The PDK used here is ASAP7 with modified .lib files: the timing, capacitance and power values were changed, while the .lef, .gds and wire RC files are unchanged. All results below are for the modified .lib, and differ from what the original PDK gives.

[src/rtl/tpfu_operand_loader_pkg.sv]
// Shared definitions for the TP-FU operand loader: emit FSM states, default
// sizing and the gap floor tied to the FU program length.
package tpfu_operand_loader_pkg;

    typedef enum logic [1:0] {
        IDLE = 2'd0,
        EMIT = 2'd1,
        GAP  = 2'd2
    } emit_state_t;

    localparam int TPFU_DATA_W         = 16;
    localparam int TPFU_BURST_LEN      = 4;
    localparam int TPFU_FU_INSTR_COUNT = 7;
    localparam int TPFU_MIN_GAP        = TPFU_FU_INSTR_COUNT + 5;

    // Index width that never collapses to zero bits for tiny depths.
    function automatic int addr_w(input int n);
        return (n <= 2) ? 1 : $clog2(n);
    endfunction

endpackage

[src/rtl/tpfu_operand_loader_buffer.sv]
// Operand store for one burst: each host word fills an even/odd operand pair,
// and the emit side reads one operand per cycle by index.
module tpfu_operand_loader_buffer
    import tpfu_operand_loader_pkg::*;
#(
    parameter int BURST_LEN = TPFU_BURST_LEN,
    parameter int DATA_W    = TPFU_DATA_W,
    parameter int WA        = addr_w(BURST_LEN / 2),
    parameter int RA        = addr_w(BURST_LEN)
) (
    input  logic                clk,
    input  logic                wr_en,
    input  logic [WA-1:0]       wr_word,
    input  logic [2*DATA_W-1:0] wr_data,
    input  logic [RA-1:0]       rd_addr,
    output logic [DATA_W-1:0]   rd_data
);

    logic [DATA_W-1:0] mem [BURST_LEN];
    logic [RA-1:0]     lo_idx;
    logic [RA-1:0]     hi_idx;

    assign lo_idx = RA'({wr_word, 1'b0});
    assign hi_idx = lo_idx | RA'(1);

    // Low half of the host word is the lower operand address.
    always_ff @(posedge clk) begin
        if (wr_en) begin
            mem[lo_idx] <= wr_data[DATA_W-1:0];
            mem[hi_idx] <= wr_data[2*DATA_W-1:DATA_W];
        end
    end

    assign rd_data = mem[rd_addr];

endmodule

[src/rtl/tpfu_operand_loader.sv]
// Feeds the TP-FU: gathers host FIFO words into a burst buffer, then emits the
// operands as one unbroken valid burst followed by a fixed idle gap.
module tpfu_operand_loader
    import tpfu_operand_loader_pkg::*;
#(
    parameter int BURST_LEN  = TPFU_BURST_LEN,
    parameter int GAP_CYCLES = TPFU_MIN_GAP,
    parameter int DATA_W     = TPFU_DATA_W,
    parameter int IN_W       = 2 * DATA_W
) (
    input  logic              clk,
    input  logic              rst,
    input  logic              enable,
    input  logic [IN_W-1:0]   fifo_dout,
    input  logic              fifo_empty,
    output logic              fifo_rd_en,
    output logic [DATA_W-1:0] din,
    output logic              valid,
    output logic              busy,
    output logic              burst_done,
    output logic [15:0]       burst_cnt
);

    localparam int WORDS = BURST_LEN / 2;
    localparam int WA    = addr_w(WORDS);
    localparam int RA    = addr_w(BURST_LEN);
    localparam int GW    = addr_w(GAP_CYCLES);

    emit_state_t       state;
    logic [WA:0]       req_cnt;
    logic [WA:0]       cap_cnt;
    logic              rd_pending;
    logic              buf_full;
    logic [RA:0]       emit_idx;
    logic [GW-1:0]     gap_cnt;
    logic [DATA_W-1:0] buf_rd_data;
    logic              last_capture;
    logic              gap_last;
    logic              start_emit;

    // Refill is held off during EMIT so the operands being emitted stay intact.
    assign fifo_rd_en   = !rst && !fifo_empty && !buf_full && enable
                        && (state != EMIT) && (req_cnt < (WA+1)'(WORDS));
    assign last_capture = rd_pending && (cap_cnt == (WA+1)'(WORDS - 1));
    assign gap_last     = (gap_cnt == GW'(GAP_CYCLES - 1));
    assign start_emit   = buf_full && enable
                        && ((state == IDLE) || ((state == GAP) && gap_last));
    assign busy         = (state != IDLE);

    tpfu_operand_loader_buffer #(
        .BURST_LEN (BURST_LEN),
        .DATA_W    (DATA_W),
        .WA        (WA),
        .RA        (RA)
    ) u_buffer (
        .clk     (clk),
        .wr_en   (rd_pending),
        .wr_word (cap_cnt[WA-1:0]),
        .wr_data (fifo_dout),
        .rd_addr (emit_idx[RA-1:0]),
        .rd_data (buf_rd_data)
    );

    // Read data arrives one cycle after the strobe; a read in flight at reset is dropped.
    always_ff @(posedge clk) begin
        if (rst) begin
            req_cnt    <= '0;
            cap_cnt    <= '0;
            rd_pending <= 1'b0;
            buf_full   <= 1'b0;
        end else begin
            rd_pending <= fifo_rd_en;
            if (fifo_rd_en) begin
                req_cnt <= req_cnt + 1'b1;
            end
            if (rd_pending) begin
                if (last_capture) begin
                    cap_cnt  <= '0;
                    req_cnt  <= '0;
                    buf_full <= 1'b1;
                end else begin
                    cap_cnt <= cap_cnt + 1'b1;
                end
            end
            if (start_emit) begin
                buf_full <= 1'b0;
            end
        end
    end

    always_ff @(posedge clk) begin
        if (rst) begin
            state      <= IDLE;
            emit_idx   <= '0;
            gap_cnt    <= '0;
            valid      <= 1'b0;
            din        <= '0;
            burst_done <= 1'b0;
            burst_cnt  <= '0;
        end else begin
            burst_done <= 1'b0;
            case (state)
                IDLE: begin
                    if (start_emit) begin
                        state    <= EMIT;
                        valid    <= 1'b1;
                        din      <= buf_rd_data;
                        emit_idx <= (RA+1)'(1);
                    end
                end
                EMIT: begin
                    if (emit_idx == (RA+1)'(BURST_LEN)) begin
                        state    <= GAP;
                        valid    <= 1'b0;
                        din      <= '0;
                        emit_idx <= '0;
                        gap_cnt  <= '0;
                    end else begin
                        din      <= buf_rd_data;
                        emit_idx <= emit_idx + 1'b1;
                    end
                end
                GAP: begin
                    // Registered pulse lands on the final gap cycle.
                    if (gap_cnt == GW'(GAP_CYCLES - 2)) begin
                        burst_done <= 1'b1;
                        burst_cnt  <= burst_cnt + 16'd1;
                    end
                    if (gap_last) begin
                        gap_cnt <= '0;
                        if (start_emit) begin
                            state    <= EMIT;
                            valid    <= 1'b1;
                            din      <= buf_rd_data;
                            emit_idx <= (RA+1)'(1);
                        end else begin
                            state <= IDLE;
                        end
                    end else begin
                        gap_cnt <= gap_cnt + 1'b1;
                    end
                end
                default: state <= IDLE;
            endcase
        end
    end

endmodule

[config.mk]
export PLATFORM = asap7
export DESIGN_NAME = tpfu_operand_loader
export DESIGN_NICKNAME = d
export VERILOG_FILES = /design/src/rtl/tpfu_operand_loader_pkg.sv /design/src/rtl/tpfu_operand_loader_buffer.sv /design/src/rtl/tpfu_operand_loader.sv
export SDC_FILE = /design/constraint.sdc
export NUM_CORES = 1
export LEC_CHECK = 0
export BC_NLDM_LIB_FILES = /design/modified/asap7sc7p5t_AO_RVT_FF_nldm_211120.lib /design/modified/asap7sc7p5t_INVBUF_RVT_FF_nldm_220122.lib /design/modified/asap7sc7p5t_OA_RVT_FF_nldm_211120.lib /design/modified/asap7sc7p5t_SIMPLE_RVT_FF_nldm_211120.lib /design/modified/asap7sc7p5t_SEQ_RVT_FF_nldm_220123.lib
export BUFFER_PORTS_ARGS = -buffer_cell BUFx2_ASAP7_75t_R
export CORE_UTILIZATION = 50
export CORNER = BC
export CTS_BUF_LIST = BUFx8_ASAP7_75t_R
export DETAILED_ROUTE_END_ITERATION = 8
export GPL_TIMING_DRIVEN = 0
export PLACE_DENSITY = 0.72
export SETUP_SLACK_MARGIN = 10.0
export SYNTH_ARGS = -nofsm -noshare
export SYNTH_HDL_FRONTEND = slang
export SYNTH_HIERARCHICAL = 1
export SYNTH_MINIMUM_KEEP_SIZE = 0
export SYNTH_SLANG_ARGS = --single-unit
export TNS_END_PERCENT = 1
[constraint.sdc]
# times in ps, capacitances in fF
create_clock -name clk -period 365 [get_ports clk]
set_input_delay 54.75 -clock clk [delete_from_list [all_inputs] [get_ports clk]]
set_output_delay 54.75 -clock clk [all_outputs]
set_load 0.5 [all_outputs]
[asap7_excerpts/config.mk]
# Some lines of asap7/config.mk
# A value set with ?= is a default, which the design's own settings replace.
export DONT_USE_CELLS          = *x1p*_ASAP7* *xp*_ASAP7*
export DONT_USE_CELLS          += SDF* ICG*
export IO_PLACER_H             ?= M4
export IO_PLACER_V             ?= M5
export MIN_ROUTING_LAYER       ?= M2
export MIN_CLK_ROUTING_LAYER   ?= M4
export MAX_ROUTING_LAYER       ?= M7
[asap7_excerpts/tech.lef]
# Some lines of asap7/lef/asap7_tech_1x_201209.lef
LAYER M1
  TYPE ROUTING ;
  DIRECTION VERTICAL ;
  PITCH 0.036 ;
  WIDTH 0.018 ;
END M1
LAYER M2
  TYPE ROUTING ;
  DIRECTION HORIZONTAL ;
  WIDTH 0.018 ;
  PITCH 0.045 0.036 ;
END M2
LAYER M3
  TYPE ROUTING ;
  DIRECTION VERTICAL ;
  PITCH 0.036 ;
  WIDTH 0.018 ;
END M3
LAYER M4
  TYPE ROUTING ;
  DIRECTION HORIZONTAL ;
  PITCH 0.048 ;
  WIDTH 0.024 ;
END M4
LAYER M5
  TYPE ROUTING ;
  DIRECTION VERTICAL ;
  PITCH 0.048 ;
  WIDTH 0.024 ;
END M5
LAYER M6
  TYPE ROUTING ;
  DIRECTION HORIZONTAL ;
  PITCH 0.064 ;
  WIDTH 0.032 ;
END M6
LAYER M7
  TYPE ROUTING ;
  DIRECTION VERTICAL ;
  PITCH 0.064 ;
  WIDTH 0.032 ;
  TYPE ROUTING ;
  DIRECTION VERTICAL ;
END M7
# Some lines of asap7/lef/asap7sc7p5t_28_R_1x_220121a.lef
SITE asap7sc7p5t
  CLASS CORE ;
  SIZE 0.054 BY 0.270 ;
END asap7sc7p5t
[asap7_excerpts/setRC.tcl]
# Some lines of asap7/setRC.tcl
# kohm/um and fF/um, for estimates until the routed wires are extracted.
set_layer_rc -layer M2 -resistance 4.62311E-02 -capacitance 1.84542E-01
set_layer_rc -layer M3 -resistance 3.63251E-02 -capacitance 1.53955E-01
set_layer_rc -layer M4 -resistance 2.03083E-02 -capacitance 1.89434E-01
set_layer_rc -layer M5 -resistance 1.93005E-02 -capacitance 1.71593E-01
set_layer_rc -layer M6 -resistance 1.18619E-02 -capacitance 1.76146E-01
set_layer_rc -layer M7 -resistance 1.25311E-02 -capacitance 1.47030E-01
set_wire_rc -signal -resistance 3.23151E-02 -capacitance 1.73323E-01
set_wire_rc -clock -resistance 5.13971E-02 -capacitance 1.44549E-01
[asap7_excerpts/modified/cells.lib]
/* Modified .lib (not the original ASAP7 values) */
/* Excerpt of the modified library that the flow read. Cells: for some kinds of gate, the type with
   the most instances after synthesis. It also covers part of the worst setup path after layout.
   Some of that path's arcs have their delay table, with only the index points near the path's slews
   and loads. The other tables are samples, cut to their first index points. Units and nominal
   conditions, the same in each file, are given once. Everything else is left out. */
/* /design/modified/asap7sc7p5t_AO_RVT_FF_nldm_211120.lib (modified) */
library (asap7sc7p5t_AO_RVT_FF_nldm_211120) {
  delay_model : table_lookup;
  capacitive_load_unit (1,ff);
  leakage_power_unit : "1pW";
  time_unit : "1ps";
  voltage_unit : "1V";
  nom_voltage : 0.77;
  lu_table_template (delay_template_7x7_x1) {
    variable_1 : input_net_transition;
    variable_2 : total_output_net_capacitance;
  }
  cell (AO21x1_ASAP7_75t_R) {
    area : 0.08748;
    leakage_power () {
      value : 152.548;
    }
    pin (Y) {
      direction : output;
      function : "(A1 * A2) + (B)";
      timing () {
        related_pin : "A1";
        timing_sense : positive_unate;
        timing_type : combinational;
        cell_rise (delay_template_7x7_x1) {
          index_1 ("5, 10, 20");
          index_2 ("0.72, 1.44");
          values ( \
            "9.35218, 11.0775", \
            "10.0181, 11.7462", \
            "11.1206, 12.8803" \
          );
        }
      }
    }
    pin (A1) {
      direction : input;
      capacitance : 0.849411;
    }
    pin (A2) {
      direction : input;
      capacitance : 0.868817;
    }
    pin (B) {
      direction : input;
      capacitance : 0.869214;
    }
  }
}
/* /design/modified/asap7sc7p5t_INVBUF_RVT_FF_nldm_220122.lib (modified) */
library (asap7sc7p5t_INVBUF_RVT_FF_nldm_211120) {
  lu_table_template (delay_template_7x7_x1) {
    variable_1 : input_net_transition;
    variable_2 : total_output_net_capacitance;
  }
  cell (BUFx2_ASAP7_75t_R) {
    area : 0.0729;
    leakage_power () {
      value : 219.186;
    }
    pin (Y) {
      direction : output;
      function : "A";
      timing () {
        related_pin : "A";
        timing_sense : positive_unate;
        timing_type : combinational;
        cell_rise (delay_template_7x7_x1) {
          index_1 ("10, 20, 40");
          index_2 ("1.44, 2.88, 5.76");
          values ( \
            "10.2062, 11.8441, 14.7577", \
            "12.1465, 13.7741, 16.6803", \
            "14.7806, 16.4606, 19.3764" \
          );
        }
      }
    }
    pin (A) {
      direction : input;
      capacitance : 0.669369;
    }
  }
  cell (INVx1_ASAP7_75t_R) {
    area : 0.04374;
    leakage_power () {
      value : 38.8133;
    }
    pin (Y) {
      direction : output;
      function : "!A";
    }
    pin (A) {
      direction : input;
      capacitance : 0.888831;
    }
  }
  cell (INVx4_ASAP7_75t_R) {
    area : 0.08748;
    pin (Y) {
      direction : output;
      function : "!A";
      timing () {
        related_pin : "A";
        timing_sense : negative_unate;
        timing_type : combinational;
        cell_fall (delay_template_7x7_x1) {
          index_1 ("5, 10, 20");
          index_2 ("2.88, 5.76, 11.52");
          values ( \
            "4.15787, 5.74258, 8.79897", \
            "5.16264, 7.12586, 10.2743", \
            "6.48839, 9.04939, 12.9947" \
          );
        }
      }
    }
    pin (A) {
      direction : input;
      capacitance : 3.37129;
    }
  }
}
/* /design/modified/asap7sc7p5t_OA_RVT_FF_nldm_211120.lib (modified) */
library (asap7sc7p5t_OA_RVT_FF_nldm_211120) {
  lu_table_template (delay_template_7x7_x1) {
    variable_1 : input_net_transition;
    variable_2 : total_output_net_capacitance;
  }
  cell (OA211x2_ASAP7_75t_R) {
    area : 0.11664;
    leakage_power () {
      value : 192.273;
    }
    pin (Y) {
      direction : output;
      function : "(A1 * B * C) + (A2 * B * C)";
      timing () {
        related_pin : "A1";
        timing_sense : positive_unate;
        timing_type : combinational;
        cell_rise (delay_template_7x7_x1) {
          index_1 ("5, 10");
          index_2 ("1.44, 2.88, 5.76");
          values ( \
            "15.4872, 17.7948, 21.6061", \
            "16.623, 18.854, 22.6836" \
          );
        }
      }
    }
    pin (A1) {
      direction : input;
      capacitance : 0.703516;
    }
    pin (A2) {
      direction : input;
      capacitance : 0.741545;
    }
    pin (B) {
      direction : input;
      capacitance : 0.568122;
    }
    pin (C) {
      direction : input;
      capacitance : 0.581439;
    }
  }
}
/* /design/modified/asap7sc7p5t_SIMPLE_RVT_FF_nldm_211120.lib (modified) */
library (asap7sc7p5t_SIMPLE_RVT_FF_nldm_250407) {
  lu_table_template (delay_template_7x7) {
    variable_1 : input_net_transition;
    variable_2 : total_output_net_capacitance;
  }
  power_lut_template (power_template_7x7) {
    variable_1 : input_transition_time;
    variable_2 : total_output_net_capacitance;
  }
  cell (AND2x2_ASAP7_75t_R) {
    area : 0.08748;
    pin (Y) {
      direction : output;
      function : "(A * B)";
      timing () {
        related_pin : "A";
        timing_sense : positive_unate;
        timing_type : combinational;
        cell_fall (delay_template_7x7) {
          index_1 ("5, 10");
          index_2 ("2.88, 5.76, 11.52");
          values ( \
            "15.6815, 19.2099, 25.6312", \
            "17.2464, 20.779, 27.2076" \
          );
        }
      }
    }
    pin (A) {
      direction : input;
      capacitance : 0.62208;
    }
    pin (B) {
      direction : input;
      capacitance : 0.634712;
    }
  }
  cell (AND3x1_ASAP7_75t_R) {
    area : 0.08748;
    cell_leakage_power : 131.544;
    leakage_power () {
      value : 131.544;
    }
    pin (Y) {
      direction : output;
      function : "(A * B * C)";
      internal_power () {
        related_pin : "C";
        rise_power (power_template_7x7) {
          index_1 ("5, 10, 20");
          index_2 ("0.72, 1.44");
          values ( \
            "0.275215, 0.282689", \
            "0.2671, 0.274493", \
            "0.25957, 0.264407" \
          );
        }
      }
    }
    pin (A) {
      direction : input;
      capacitance : 0.718654;
    }
    pin (B) {
      direction : input;
      capacitance : 0.673692;
    }
    pin (C) {
      direction : input;
      capacitance : 0.709959;
    }
  }
  cell (NAND2x1_ASAP7_75t_R) {
    area : 0.08748;
    cell_leakage_power : 120.488;
    leakage_power () {
      value : 120.488;
    }
    pin (Y) {
      direction : output;
      function : "(!A) + (!B)";
      timing () {
        related_pin : "A";
        timing_sense : negative_unate;
        timing_type : combinational;
        cell_rise (delay_template_7x7) {
          index_1 ("5, 10");
          index_2 ("0.72, 1.44, 2.88");
          values ( \
            "4.42032, 5.5616, 7.7801", \
            "5.35457, 6.50267, 8.73628" \
          );
        }
      }
      internal_power () {
        related_pin : "B";
        rise_power (power_template_7x7) {
          index_1 ("5, 10");
          index_2 ("0.72, 1.44, 2.88");
          values ( \
            "0.189064, 0.206708, 0.222852", \
            "0.172438, 0.187746, 0.205551" \
          );
        }
      }
    }
    pin (A) {
      direction : input;
      capacitance : 1.48899;
    }
    pin (B) {
      direction : input;
      capacitance : 1.49116;
    }
  }
  cell (NOR2x1_ASAP7_75t_R) {
    area : 0.08748;
    cell_leakage_power : 104.131;
    leakage_power () {
      value : 104.131;
    }
    pin (Y) {
      direction : output;
      function : "(!A * !B)";
      timing () {
        related_pin : "A";
        timing_sense : negative_unate;
        timing_type : combinational;
        cell_rise (delay_template_7x7) {
          index_1 ("5, 10, 20");
          index_2 ("0.72, 1.44, 2.88");
          values ( \
            "6.86443, 8.7756, 12.5136", \
            "8.09743, 10.0696, 13.8263", \
            "9.68593, 12.0373, 16.2116" \
          );
        }
      }
    }
    pin (A) {
      direction : input;
      capacitance : 1.02407;
    }
    pin (B) {
      direction : input;
      capacitance : 1.03794;
    }
  }
  cell (OR4x1_ASAP7_75t_R) {
    area : 0.10206;
    cell_leakage_power : 83.3139;
    leakage_power () {
      value : 83.3139;
    }
    pin (Y) {
      direction : output;
      function : "(A) + (B) + (C) + (D)";
      timing () {
        related_pin : "C";
        timing_sense : positive_unate;
        timing_type : combinational;
        cell_fall (delay_template_7x7) {
          index_1 ("10, 20");
          index_2 ("1.44, 2.88, 5.76, 11.52");
          values ( \
            "23.882, 27.7911, 34.3665, 46.0872", \
            "25.3456, 29.2549, 35.8327, 47.553" \
          );
        }
      }
    }
    pin (A) {
      direction : input;
      capacitance : 0.801455;
    }
    pin (B) {
      direction : input;
      capacitance : 0.748647;
    }
    pin (C) {
      direction : input;
      capacitance : 0.747047;
    }
    pin (D) {
      direction : input;
      capacitance : 0.76914;
    }
  }
  cell (XNOR2x2_ASAP7_75t_R) {
    area : 0.16038;
    cell_leakage_power : 316.448;
    leakage_power () {
      value : 316.448;
    }
    pin (Y) {
      direction : output;
      function : "(A * B) + (!A * !B)";
      timing () {
        related_pin : "A";
        timing_sense : non_unate;
        timing_type : combinational;
        cell_rise (delay_template_7x7) {
          index_1 ("5, 10");
          index_2 ("1.44, 2.88, 5.76");
          values ( \
            "14.5147, 16.1019, 18.9514", \
            "15.3235, 16.9144, 19.7611" \
          );
        }
      }
    }
    pin (A) {
      direction : input;
      capacitance : 1.16882;
    }
    pin (B) {
      direction : input;
      capacitance : 1.09549;
    }
  }
}
/* /design/modified/asap7sc7p5t_SEQ_RVT_FF_nldm_220123.lib (modified) */
library (asap7sc7p5t_SEQ_RVT_FF_nldm_220123) {
  lu_table_template (delay_template_7x7) {
    variable_1 : input_net_transition;
    variable_2 : total_output_net_capacitance;
  }
  power_lut_template (passive_power_template_7x1) {
    variable_1 : input_transition_time;
  }
  cell (DFFHQNx1_ASAP7_75t_R) {
    area : 0.2916;
    leakage_power () {
      value : 229.061;
    }
    pin (QN) {
      direction : output;
      function : "IQN";
      timing () {
        related_pin : "CLK";
        timing_sense : non_unate;
        timing_type : rising_edge;
        cell_rise (delay_template_7x7) {
          index_1 ("5, 10");
          index_2 ("1.44, 2.88");
          values ( \
            "25.9603, 29.773", \
            "27.0335, 30.8505" \
          );
        }
      }
    }
    pin (CLK) {
      direction : input;
      capacitance : 0.683833;
      internal_power () {
        when : "(!D * !QN)";
        fall_power (passive_power_template_7x1) {
          index_1 ("5, 10");
          values ( \
            "0.963518, 0.955741" \
          );
        }
      }
    }
    pin (D) {
      direction : input;
      capacitance : 0.813968;
    }
    ff (IQN,IQNN) {
      clocked_on : "CLK";
      next_state : "!D";
    }
  }
}
(results with the modified .lib)
# Yosys cells after proc, flatten, opt, wreduce, memory -nomap -nowiden

Memory sizes are Yosys's and may differ from the RTL's. A register that Yosys moved wholly into a read port is not among the register bits.
Index checks and enable logic that the tools add are counted.

Memory bits (writable): 64
Output and inout port bits: 36
Memories: 1
Logic and storage cells: 83
Latch bits: 0
Input port bits: 36
Memory bits (read-only): 0
Bits in registers: 49

Bitwise logic cells: 1
Add/sub/neg operators: 5
Equal/unequal tests: 10
Multiply operators: 0
Muxes and demuxes: 29
Reductions and logical operators: 25
Shift operators: 0
Divide/modulo/power cells: 0
$lt $le $gt $ge: 1

Memories:

| name         | words | bits a word | rd ports | clocked after Yosys merged registers in | write ports | line                             | RTL |
|---|---|---|---|---|---|---|---|
| u_buffer.mem | 4     | 16          | 1        | 1                                       | 2           | tpfu_operand_loader_buffer.sv:19 | `logic [DATA_W-1:0] mem [BURST_LEN];` |

Operator list:

| operator              | count |
|---|---|
| $mux 16               | 3 |
| $pmux 16 s3           | 1 |
| $mux 2                | 9 |
| $add 16x1->16 const B | 1 |
| $logic_and 1x1->1     | 9 |
| $mux 3                | 3 |
| $pmux 3 s3            | 1 |
| $eq 4x4->1 const B    | 2 |
| $mux 4                | 2 |
| $pmux 4 s2            | 1 |
| $reduce_and 2->1      | 4 |
| $mux 1                | 7 |
| $ne 2x2->1 const B    | 3 |
| $pmux 2 s3            | 1 |
| $reduce_and 3->1      | 2 |
| $add 2x1->2 const B   | 2 |
| $add 4x1->4 const B   | 1 |
| $eq 2x1->1 const B    | 2 |
| $reduce_bool 2->1     | 2 |
| $reduce_or 2->1       | 2 |
| $add 3x1->3 const B   | 1 |
| $eq 3x3->1 const B    | 1 |
| $logic_not 1->1       | 3 |
| $pmux 1 s3            | 1 |
| 7 further kinds       | 7 |

# Depth between registers and ports, before layout

Word-level depth: 9
Gate-level depth with buffers: 8
Depth with buffers taken out: 5

# Modules after synthesis

The synthesis kept the hierarchy.

By module, submodules not included:

| module                     | area an instance (um^2) | instances | cells each | sequential area each (um^2) |
|---|---|---|---|---|
| tpfu_operand_loader_buffer | 44.221                  | 1         | 352        | 18.662 |
| tpfu_operand_loader        | 33.476                  | 1         | 269        | 14.288 |

# Least setup slack after synthesis

Ideal clock, no wire load.

Path kind: in2out
Start: in enable
End: out fifo_rd_en
Data arrival time: 112.2 ps
Slack: 198.0 ps
Path buffers: 0
Cell stages on the path: 4
Required time: 310.2 ps
Path through: AND3x1 -> INVx1 -> OR4x1 -> INVx1

Word-level cells in the longest chain between the ends: 3

Ends and longest elaborated chain:

| element                        | line                      | RTL |
|---|---|---|
| from (decl)                    | tpfu_operand_loader.sv:13 | `input logic enable,` |
| $logic_and 1x1->1              | tpfu_operand_loader.sv:42 | `assign fifo_rd_en = !rst && !fifo_empty && !buf_full && enable` |
| $logic_and 1x1->1 (2 in a row) | tpfu_operand_loader.sv:43 | `&& (state != EMIT) && (req_cnt < (WA+1)'(WORDS));` |
| to (decl)                      | tpfu_operand_loader.sv:16 | `output logic fifo_rd_en,` |

No other way between the ends.

# Worst setup path in the final report

Start: reg state[0]
End: out fifo_rd_en

Word-level cells in the longest chain between the ends: 3

Ends and longest elaborated chain:

| element                        | line                       | RTL |
|---|---|---|
| from (decl)                    | tpfu_operand_loader.sv:29  | `emit_state_t state;` |
| from (signal assigned)         | tpfu_operand_loader.sv:93  | `state <= IDLE;` |
| from (signal assigned)         | tpfu_operand_loader.sv:105 | `state <= EMIT;` |
| from (signal assigned)         | tpfu_operand_loader.sv:113 | `state <= GAP;` |
| $ne 2x1->1                     | tpfu_operand_loader.sv:43  |  |
| $logic_and 1x1->1 (2 in a row) | tpfu_operand_loader.sv:43  |  |

No other way between the ends.

# Use of the excerpt's cells after synthesis

Instances and area:

| cell                          | count | area (um^2) |
|---|---|---|
| DFFHQNx1                      | 113   | 32.951 |
| INVx1                         | 99    | 4.330 |
| NAND2x1                       | 58    | 5.074 |
| AND3x1                        | 57    | 4.986 |
| AO21x1                        | 48    | 4.199 |
| OA211x2                       | 34    | 3.966 |
| NOR2x1                        | 29    | 2.537 |
| BUFx2                         | 17    | 1.239 |
| OR4x1                         | 13    | 1.327 |
| AND2x2                        | 10    | 0.875 |
| XNOR2x2                       | 4     | 0.642 |
| INVx4                         | 1     | 0.087 |
| types not in the excerpt (24) | 138   | 15.484 |
| total                         | 621   | 77.697 |

# Worst setup path after layout, arc by arc

With extracted wires. A load is pins plus wire; the timer also models wire resistance, so a delay can differ from the table's value at that load.

Path kind: reg2out
Clock arrival at the launching flip-flop: 39.9 ps

Arcs:

| cell     | arc       | edge in and out | input wire delay (ps) | input slew (ps) | fanout | load (fF) | arc delay (ps) | arrival at the output (ps) |
|---|---|---|---|---|---|---|---|---|
| DFFHQNx1 | CLK -> QN | rise -> rise    | 0.0                   | 9.0             | 1      | 1.57      | 27.1           | 67.1 |
| BUFx6f   | A -> Y    | rise -> rise    | 0.1                   | 12.6            | 6      | 9.21      | 11.4           | 78.5 |
| INVx4    | A -> Y    | rise -> fall    | 1.4                   | 10.5            | 5      | 3.77      | 5.6            | 85.5 |
| AND2x2   | A -> Y    | fall -> fall    | 0.4                   | 7.4             | 6      | 5.40      | 19.3           | 105.2 |
| OR4x1    | C -> Y    | fall -> fall    | 0.2                   | 16.4            | 4      | 4.42      | 31.9           | 137.3 |
| INVx1    | A -> Y    | fall -> rise    | 0.7                   | 25.0            | 1      | 1.02      | 9.7            | 147.7 |
| BUFx2    | A -> Y    | rise -> rise    | 0.1                   | 11.5            | 1      | 0.62      | 9.6            | 157.4 |

Data arrival time: 157.4 ps
Required time: 310.2 ps
Slack: 152.8 ps

(results with the modified .lib)
==> results.yml <==
die:
  fp.dieW_um: 14.5
  start_util: 0.515
  ioPinCount: 72
  core_area_um2: 151
  dieArea_um2: 209
  num_rows: 45
  fp.dieH_um: 14.5
setup_path:
  worstSetupPathType: "flop to output port"
  r2r_setup_slack_ps: 193
  cp.required_ps: 310
  crit_start: "state[0]"
  rr_worst_depth: 5
  cp_max_fo: 6
  critical_path.slowest_cell: "OR4x1"
  arrival_ps: 157
  worstReg2RegStart: "state[1]"
  critPathCaptureType: "output port"
  path_cells: "BUFx6f -> INVx4 -> AND2x2 -> OR4x1 -> INVx1 -> BUFx2"
  critPathMaxStageDelay_ps: 32
  worstReg2RegEnd: "burst_cnt[14]"
  critPathCapture: "fifo_rd_en"
  crit_path_start_kind: "flop"
status:
  status: "finished clean"
run:
  cap_violations: 0
cts:
  clk_path_buf_depth: 2
  htree_levels: 4
  cts_made_buffers: 17
  path_clk_slew_ps: 9
  worstSkewPairLatency_ps: 40
  holdBufCountCts: 0
  postCtsSetupBuffers: 0
  cts_sinks: 113
  ctsResizeCount: 0
  cts_root_buffer: "BUFx8"
  cts_tree: "done"
logic_synthesis:
  avgSynthCellArea_um2: 0.125
  synth_compound_area_frac: 0.217
  ys_warn_count: 33
  synthCells: 621
  synth-xor-area-share: 0.0103
  synth-seq-cells: 113
  syn-num-nets: 657
  synth_comb_area_leader: "simple AND/OR/NAND/NOR gates"
  synthAdderAreaFrac: 0
  synth_cell_type_count: 36
  synthSimpleGateAreaFrac: 0.227
  yosysSeqAreaShare: 0.424
  synth_area_um2: 77.7
drt:
  wl_m4_um: 143
  via_count: 5501
  wl_m3_um: 707
  ant_nets: 0
  vias_per_cell: 6.77
  routed_wirelength_mm: 1.52
  drtPass1Iterations: 4
  route.layer.m2.wl_um: 613
  drc_errors: 0
  drtIter0Drc: 106
  wl_per_cell_um: 1.87
layout:
  syn2layout_area_growth_pct: 15.8
  nets: 746
  layout_commonest_cell: "DFFHQNx1"
  layout_common_cells: "DFFHQNx1 (113), INVx1 (99), BUFx2 (87)"
  num_antenna_cells: 0
  final_layout_size_suffix_gt1_frac: 0.373
timing:
  skew_ps: 8.07
  timing.final.crit_share: 0.581
  hold_viol: 0
  finalCriticalPeriod_ps: 212
  maxSlewViolCount: 0
  fin_worst_hold_slack_ps: 28.6
  finalSetupViolations: 0
  max_slew_margin: 0.852
  final.setup.tns_ps: 0
  tightest_slew_ps: 47.2
  maxClockFrequency_mhz: 4710
  rsz0062_at_grt: "no"
place:
  routabilityCongestion: 0.549
  port_buffers: 70
  hpwl_mm: 1.13
hold_path:
  min_path_type: "input port to flop"
power:
  leakage_uw: 0.110
  power_density_nw_per_um2: 18500
  p_total_uw: 1660
  irDropWorstVdd_mv: 4.56
global_routing:
  grt-busiest-layer: "M2"
  grt_pass1_wl_mm: 2.41
  grt.m4_usage: 0.0356
  grt_usage: 0.0898
  grt_max_degree: 17
  grt_pass1_vias: 5180
  grt_remaining_overflow: 0
  m2_usage: 0.204
  grt_use_m3: 0.170
-- critical path, delay by kind of cell (launching register included) --
family        cells  cell delay, ps
flops             1              27
simple gates      2              51
buf+inv           4              36
-- flip-flops by register name (all words and copies together) (netlist names) --
signal,count
u_buffer/mem,64
burst_cnt,16
din,16
gap_cnt,4
emit_idx,3
cap_cnt,2
req_cnt,2
state,2
buf_full,1
burst_done,1
rd_pending,1
valid,1
-- how the worst min path moves through the flow --
stage | startpoint | endpoint | slack [ps] | cells after the start
5_1_grt | fifo_dout[2] | u_buffer/mem[2][2] | 29 | 2
2_1_floorplan | buf_full | buf_full | 32 | 1
3_3_place_gp | buf_full | buf_full | 34 | 1
6_report | fifo_dout[5] | u_buffer/mem[2][5] | 29 | 2
4_1_cts | fifo_dout[13] | u_buffer/mem[2][13] | 31 | 2
3_5_place_dp | u_buffer/mem[2][14] | u_buffer/mem[2][14] | 34 | 2
-- cells by family after synthesis --
kind of cell           Yosys count
buffers and inverters          146
XOR/XNOR                         5
AO/OA/AOI/OAI                  162
AND/OR/NAND/NOR                195
flip-flops                     113
-- per-stage QoR --
stage	setup slack (ps)	instances	instance area (um^2)	util
5_1_grt	150	813	90.0	0.596
2_1_floorplan	198	621	77.7	-
6_report	153	813	90.0	0.596
3_5_place_dp	172	781	85.4	0.566
4_1_cts	158	813	90.0	0.596
3_3_place_gp	173	781	85.4	0.566
-- report_power, final --
part           switching [uW]  internal, uW
Clock                     234           360
Combinational             109           138
Sequential               49.4           771
Total                     392          1270
-- metal layers --
metal / part of all wire / vias to the layer above
M6: 0 / 0
M5: 0.036 / 0
M3: 0.46 / 316
M1: - / 2236
M7: 0 / -
M4: 0.094 / 54
M2: 0.40 / 2895
-- final cells by class --
class	count	area (um^2)
fillers	818	60.9
clock buffers	22	3.85
multi-input cells	362	35.3
repair buffers	70	5.10
plain buffers	42	4.65
inverters	104	4.78
clock inverters	10	0.685
well taps	90	2.62
flip-flops and latches	113	33.0
-- cell usage after synthesis, drive strengths merged --
library cell / n / area (um^2)
DFFHQN: 113 / 33.0
INV: 104 / 4.78
AO21: 87 / 8.18
NAND2: 59 / 5.22
AND3: 58 / 5.09
BUF: 42 / 4.65
OA211: 34 / 3.97
NOR2: 29 / 2.54
OA21: 25 / 2.55
OR4: 13 / 1.33
OR3: 12 / 1.06
AND2: 10 / 0.875
OAI21: 7 / 0.816
OR5: 5 / 0.583
AND5: 4 / 0.467
AOI21: 4 / 0.467
XNOR2: 4 / 0.642
OR2: 3 / 0.262
AND4: 2 / 0.204
AO31: 2 / 0.467
AO221: 1 / 0.146
AO32: 1 / 0.117
AOI211: 1 / 0.175
XOR2: 1 / 0.160
No activity file was read; power rests on OpenSTA's default activity.
